[src/rtl/gpu_mem_pkg.sv]
// Shared definitions for the GPU memory-side arbitration blocks.
//   arb_state_t          : DRAM arbiter FSM state encoding
//   ARB_NUM_REQ_DEFAULT  : default number of requesters on the DRAM port
//   PERF_CNT_WIDTH       : width of each per-requester grant counter
package gpu_mem_pkg;

  typedef enum logic [1:0] {
    ARB_IDLE     = 2'd0,
    ARB_ISSUE    = 2'd1,
    ARB_WAIT_RSP = 2'd2
  } arb_state_t;

  localparam int ARB_NUM_REQ_DEFAULT = 3;
  localparam int PERF_CNT_WIDTH      = 16;

endpackage

[src/rtl/rr_arbiter.sv]
// Combinational round-robin pick.
//   req_i     : request vector
//   ptr_i     : index with highest priority this cycle
//   gnt_o     : one-hot grant (zero when no request)
//   gnt_idx_o : index of the granted requester
//   gnt_any_o : at least one request present
module rr_arbiter #(
  parameter int NUM_REQ = 3,
  parameter int IDX_W   = 2
) (
  input  logic [NUM_REQ-1:0] req_i,
  input  logic [IDX_W-1:0]   ptr_i,
  output logic [NUM_REQ-1:0] gnt_o,
  output logic [IDX_W-1:0]   gnt_idx_o,
  output logic               gnt_any_o
);

  logic [IDX_W-1:0] cand;
  logic             found;

  // Scan starting at ptr_i and wrapping; first active request wins.
  always_comb begin
    gnt_o     = '0;
    gnt_idx_o = '0;
    cand      = '0;
    found     = 1'b0;
    for (int i = 0; i < NUM_REQ; i++) begin
      cand = IDX_W'((int'(ptr_i) + i) % NUM_REQ);
      if (!found && req_i[cand]) begin
        found        = 1'b1;
        gnt_idx_o    = cand;
        gnt_o[cand]  = 1'b1;
      end
    end
    gnt_any_o = found;
  end

endmodule

[src/rtl/dram_arbiter.sv]
// DRAM command arbiter: shares one AXI master command port among NUM_REQ
// requesters, one transaction outstanding at a time, round-robin fairness.
// Ports:
//   clk, rst_n                         : clock, synchronous active-low reset
//   req_valid/req_ready/req_we         : per-requester command handshake
//   req_addr/req_wdata                 : packed per-requester command fields
//   rsp_valid/rsp_rdata                : completion pulse to owner, shared data
//   m_valid/m_we/m_addr/m_wdata/m_ready: command to master engine
//   m_rsp_valid/m_rsp_rdata            : completion from master engine
//   grant_cnt                          : per-requester saturating grant counts,
//                                        present only with DRAM_ARB_PERF_EN
//
// state        | meaning
// ARB_IDLE     | no transaction; pick a winner and capture its command
// ARB_ISSUE    | presenting captured command until m_ready
// ARB_WAIT_RSP | command accepted; waiting for m_rsp_valid
module dram_arbiter
  import gpu_mem_pkg::*;
#(
  parameter int NUM_REQ    = ARB_NUM_REQ_DEFAULT,
  parameter int ADDR_WIDTH = 32,
  parameter int DATA_WIDTH = 32
) (
  input  logic                           clk,
  input  logic                           rst_n,
  input  logic [NUM_REQ-1:0]             req_valid,
  output logic [NUM_REQ-1:0]             req_ready,
  input  logic [NUM_REQ-1:0]             req_we,
  input  logic [NUM_REQ*ADDR_WIDTH-1:0]  req_addr,
  input  logic [NUM_REQ*DATA_WIDTH-1:0]  req_wdata,
  output logic [NUM_REQ-1:0]             rsp_valid,
  output logic [DATA_WIDTH-1:0]          rsp_rdata,
  output logic                           m_valid,
  output logic                           m_we,
  output logic [ADDR_WIDTH-1:0]          m_addr,
  output logic [DATA_WIDTH-1:0]          m_wdata,
  input  logic                           m_ready,
  input  logic                           m_rsp_valid,
  input  logic [DATA_WIDTH-1:0]          m_rsp_rdata
`ifdef DRAM_ARB_PERF_EN
  ,
  output logic [NUM_REQ*PERF_CNT_WIDTH-1:0] grant_cnt
`endif
);

  localparam int IDX_W = (NUM_REQ > 1) ? $clog2(NUM_REQ) : 1;
  localparam logic [IDX_W-1:0] LAST_IDX = IDX_W'(NUM_REQ - 1);

  arb_state_t state_q, state_d;

  logic [IDX_W-1:0]      last_grant_q, owner_q, rr_start, rr_idx;
  logic [NUM_REQ-1:0]    rr_gnt, rsp_valid_q;
  logic                  rr_any, accept, complete;
  logic                  we_q;
  logic [ADDR_WIDTH-1:0] addr_q;
  logic [DATA_WIDTH-1:0] wdata_q, rsp_rdata_q;

  assign rr_start = (last_grant_q == LAST_IDX) ? '0 : last_grant_q + 1'b1;

  rr_arbiter #(
    .NUM_REQ (NUM_REQ),
    .IDX_W   (IDX_W)
  ) u_rr (
    .req_i     (req_valid),
    .ptr_i     (rr_start),
    .gnt_o     (rr_gnt),
    .gnt_idx_o (rr_idx),
    .gnt_any_o (rr_any)
  );

  assign accept   = (state_q == ARB_IDLE) && rr_any;
  assign complete = (state_q == ARB_WAIT_RSP) && m_rsp_valid;

  always_ff @(posedge clk) begin
    if (!rst_n) state_q <= ARB_IDLE;
    else        state_q <= state_d;
  end

  always_comb begin
    state_d = state_q;
    case (state_q)
      ARB_IDLE:     if (rr_any)      state_d = ARB_ISSUE;
      ARB_ISSUE:    if (m_ready)     state_d = ARB_WAIT_RSP;
      ARB_WAIT_RSP: if (m_rsp_valid) state_d = ARB_IDLE;
      default:                       state_d = ARB_IDLE;
    endcase
  end

  always_comb begin
    req_ready = (state_q == ARB_IDLE) ? rr_gnt : '0;
    m_valid   = (state_q == ARB_ISSUE);
  end

  // The pointer advances on completion, not on grant, so an aborted
  // transaction leaves fairness untouched.
  always_ff @(posedge clk) begin
    if (!rst_n) begin
      last_grant_q <= LAST_IDX;
      owner_q      <= '0;
      we_q         <= 1'b0;
      addr_q       <= '0;
      wdata_q      <= '0;
      rsp_rdata_q  <= '0;
      rsp_valid_q  <= '0;
    end else begin
      rsp_valid_q <= '0;
      if (accept) begin
        owner_q <= rr_idx;
        we_q    <= req_we[rr_idx];
        addr_q  <= req_addr[rr_idx*ADDR_WIDTH +: ADDR_WIDTH];
        wdata_q <= req_wdata[rr_idx*DATA_WIDTH +: DATA_WIDTH];
      end
      if (complete) begin
        rsp_rdata_q  <= m_rsp_rdata;
        rsp_valid_q  <= NUM_REQ'(1) << owner_q;
        last_grant_q <= owner_q;
      end
    end
  end

  assign m_we      = we_q;
  assign m_addr    = addr_q;
  assign m_wdata   = wdata_q;
  assign rsp_valid = rsp_valid_q;
  assign rsp_rdata = rsp_rdata_q;

`ifdef DRAM_ARB_PERF_EN
  logic [PERF_CNT_WIDTH-1:0] cnt_q [NUM_REQ];

  always_ff @(posedge clk) begin
    if (!rst_n) begin
      for (int i = 0; i < NUM_REQ; i++) cnt_q[i] <= '0;
    end else begin
      for (int i = 0; i < NUM_REQ; i++) begin
        if (req_ready[i] && (cnt_q[i] != '1)) cnt_q[i] <= cnt_q[i] + 1'b1;
      end
    end
  end

  always_comb begin
    grant_cnt = '0;
    for (int i = 0; i < NUM_REQ; i++) begin
      grant_cnt[i*PERF_CNT_WIDTH +: PERF_CNT_WIDTH] = cnt_q[i];
    end
  end
`endif

endmodule
[config.mk]
export PLATFORM = ihp-sg13g2
export DESIGN_NAME = dram_arbiter
export DESIGN_NICKNAME = d
export VERILOG_FILES = /design/src/rtl/gpu_mem_pkg.sv /design/src/rtl/rr_arbiter.sv /design/src/rtl/dram_arbiter.sv
export SDC_FILE = /design/constraint.sdc
export NUM_CORES = 1
export LEC_CHECK = 0
export BUFFER_PORTS_ARGS = -buffer_cell sg13g2_buf_2
export CAP_MARGIN = 5
export CORE_ASPECT_RATIO = 0.9
export CORE_MARGIN = 24
export CORE_UTILIZATION = 47
export DETAILED_ROUTE_END_ITERATION = 8
export GPL_ROUTABILITY_DRIVEN = 0
export PLACE_DENSITY = 0.89
export SYNTH_ARGS = -nofsm -noshare
export SYNTH_HDL_FRONTEND = slang
export SYNTH_SLANG_ARGS = --single-unit
[constraint.sdc]
create_clock -name clk -period 1.43 [get_ports clk]
set_input_delay 0.2145 -clock clk [delete_from_list [all_inputs] [get_ports clk]]
set_output_delay 0.2145 -clock clk [all_outputs]
set_load 0.03 [all_outputs]
==> impl_metrics.yaml <==
floorplanning:
  core_um2: 21100
  rows: 36
  tapCellCount: 0
  num_io_pins: 338
  fp.dieW_um: 203
  die_h_um: 188
  fp.dieArea_um2: 38200
  start_util_pct: 48.4
routing:
  ant_nets: 0
  drcViolationCount: 0
  vias_per_cell: 5.31
  routed_wl_um: 31700
  vias: 5623
  drt_iter0_drc: 290
  dr.pass1.iters: 4
  routedWlPerCell_um: 29.9
critical_path:
  arrival_ns: 1.54
  cp-end-kind: "flop"
  critPathLaunchType: "flop"
  r2r_setup_slack_ns: 0.07
  crit_chain: "nand2b_1 > a22oi_1 > buf_8 > buf_4 > nor3_2 > buf_1 > buf_1 > buf_1 > buf_1 > buf_1 > a21o_1 > and2_1"
  slowest_stage: "dfrbpq_2"
  cp.required_ns: 1.61
  max_stage_delay_ns: 0.19
  cpMostUsedCell: "buf_1"
  r2r_start: "last_grant_q[0]"
  ff2ff_path_depth: 12
  crit_fanout: 4
  timing.rr.end: "owner_q[1]"
  path_class: "flop to flop"
sta:
  setup_viol: 0
  finalCriticalPeriod_ns: 1.36
  holdWs_ns: 0.0988
  drv_slew: 0
  post-route-period-util_pct: 95.1
  worst_slew_pin_slew_ns: 0.214
  fmax_mhz: 736
  clock_skew_ns: 0.0111
  slew_headroom_pct: 91.4
  fin_setup_tns_ns: 0
  rsz0062_at_grt: "yes"
  timing.final.ws_setup_ns: 0.0705
  drv_fanout: 1
  hold_viol_final: 0
layout:
  layout.cells.non_filler: 1058
  final_common_cell: "buf_2"
  drive_gt1_share_pct: 41.5
  nNetsFinal: 1288
  antennaDiodeCount: 0
  fin_util_pct: 70.7
  final_cell_mix: "buf_2 (348), nand2_1 (112), tiehi (106), dfrbpq_1 (104), a22oi_1 (67)"
  area_growth_pct: 46.2
  nFillCells: 956
clock_network:
  cts.sinks: 106
  h-tree-depth: 4
  path_clk_slew_ns: 0.03
  cts_buffers: 17
  cts_buffer_depth: 2
  holdBufCountCts: 0
  root_buffer: "buf_8"
  cts_tree: "done"
  clk_latency_ns: 0.29
min_path:
  hold_end: "rsp_rdata[10]"
  hp-start: "m_rsp_rdata[10]"
  whs_path_depth: 3
  hp-class: "primary input to flop"
global_route:
  grt_pass1_wl_um: 45400
  grt_usage_pct: 10.6
  overflow: 0
  grt_pass1_vias: 5964
  grt_max_degree: 17
  antenna_found_initial: 0
outcome:
  violations: "max-fanout violations"
  status: "finished, violations left"
pwr:
  p_leak_nw: 509
  peakVddDrop_mv: 13.8
  p_per_area_nw_per_um2: 543
run:
  cap_violations: 0
yosys:
  syn_avg_cell_area_um2: 18.3
  synth_top_area_cell: "dfrbpq_1"
  syn_inst: 557
  synth.top_cell.area_share_pct: 50.9
  syn_area_um2: 10200
  synth_warnings: 1
  synth_area_leaders: "dfrbpq_1 (51%), mux2_1 (12%), nand2_1 (8.0%)"
  ys_seq_area_share_pct: 50.9
  yosys_register_bits: 106
  synth_cell_types: 25
place:
  hpwl_um: 26900
  dp_slack_ns: 0.0484
  dpl.cell_count: 1025
  portBuffers: 337
## state kept, by name (all words and copies together), names as in the netlist
| signal | flops |
|---|---|
| last_grant_q | 2 |
| m_addr | 32 |
| m_wdata | 32 |
| m_we | 1 |
| owner_q | 2 |
| rsp_rdata | 32 |
| rsp_valid | 3 |
| state_q | 2 |
## Yosys cell counts (all sizes together)
master,instances
nand2,162
dfrbpq,106
a22oi,67
mux2,65
buf,47
a21oi,36
nand3,35
nor2,9
nor2b,6
nor3,6
nand2b,5
inv,4
o21ai,3
and2,2
a21o,1
and3,1
nor4,1
tiehi,1
## cell type report
cell class / count / area (µm²) / area share (%)
multi-input combinational: 399 / 4240 / 28.4
sequential: 106 / 5200 / 34.8
clock inverter: 6 / 32.7 / 0.219
timing repair buffer: 420 / 3910 / 26.2
inverter: 4 / 21.8 / 0.146
tie: 106 / 769 / 5.16
clock buffer: 17 / 749 / 5.02
## per-layer routing
metal	GRT usage, %	vias up	share of wire [%]	routed length (µm)
Metal1	-	2923	-	-
Metal2	27.0	2554	54	17100
Metal3	16.3	146	43	13500
Metal4	0.353	0	3.5	1100
Metal5	0	-	0	0
## worst max path at each step
| stage | from | to | slack, ns | cells past startpoint |
|---|---|---|---|---|
| floorplan | req_valid[2] | owner_q[1] | 0.20 | 7 |
| global placement | req_valid[1] | m_addr[29] | 0.08 | 9 |
| detailed placement | req_valid[1] | m_addr[25] | 0.05 | 9 |
| CTS | state_q[1] | req_ready[1] | 0.005 | 4 |
| global route | last_grant_q[0] | m_addr[2] | 0.001 | 9 |
| finish | last_grant_q[0] | owner_q[1] | 0.07 | 12 |
## per-stage QoR
step	power (mW)	instance area, µm²
floorplan	5.05	11000
global placement	5.53	14000
detailed placement	5.56	14000
CTS	8.13	14900
global route	8.34	14900
finish	8.10	14900
## power breakdown
part	internal [mW]	switching [mW]	total, mW
Clock	1.69	0.873	2.56
Combinational	0.520	0.654	1.17
Sequential	4.29	0.0795	4.37
Total	6.49	1.61	8.10
## kinds of logic after synthesis
| logic type | after synthesis | synth area share [%] |
|---|---|---|
| AND/OR/NAND/NOR | 227 | 19.2 |
| AO/OA/AOI/OAI | 107 | 10.7 |
| flip-flops | 106 | 50.9 |
| multiplexers | 65 | 11.6 |
| buffers and inverters | 51 | 7.61 |
| other | 1 | 0.0711 |
## what timing repair did
item | in CTS | in global routing
hold endpoints to repair | 0 | 0
setup endpoints to repair | 1 | 10
pin swaps | 2 | 2
setup buffers | 10 | 2
resized for setup | 4 | 5
gates cloned | 0 | 0
## worst max-delay path: cells and delay by family, from the launching register on
kind	cells	cell delay [ns]
AO/OA/AOI/OAI	2	0.26
buffers and inverters	7	0.55
AND/OR/NAND/NOR	3	0.23
flip-flops	1	0.19
No activity file was read; power rests on OpenSTA's default activity.
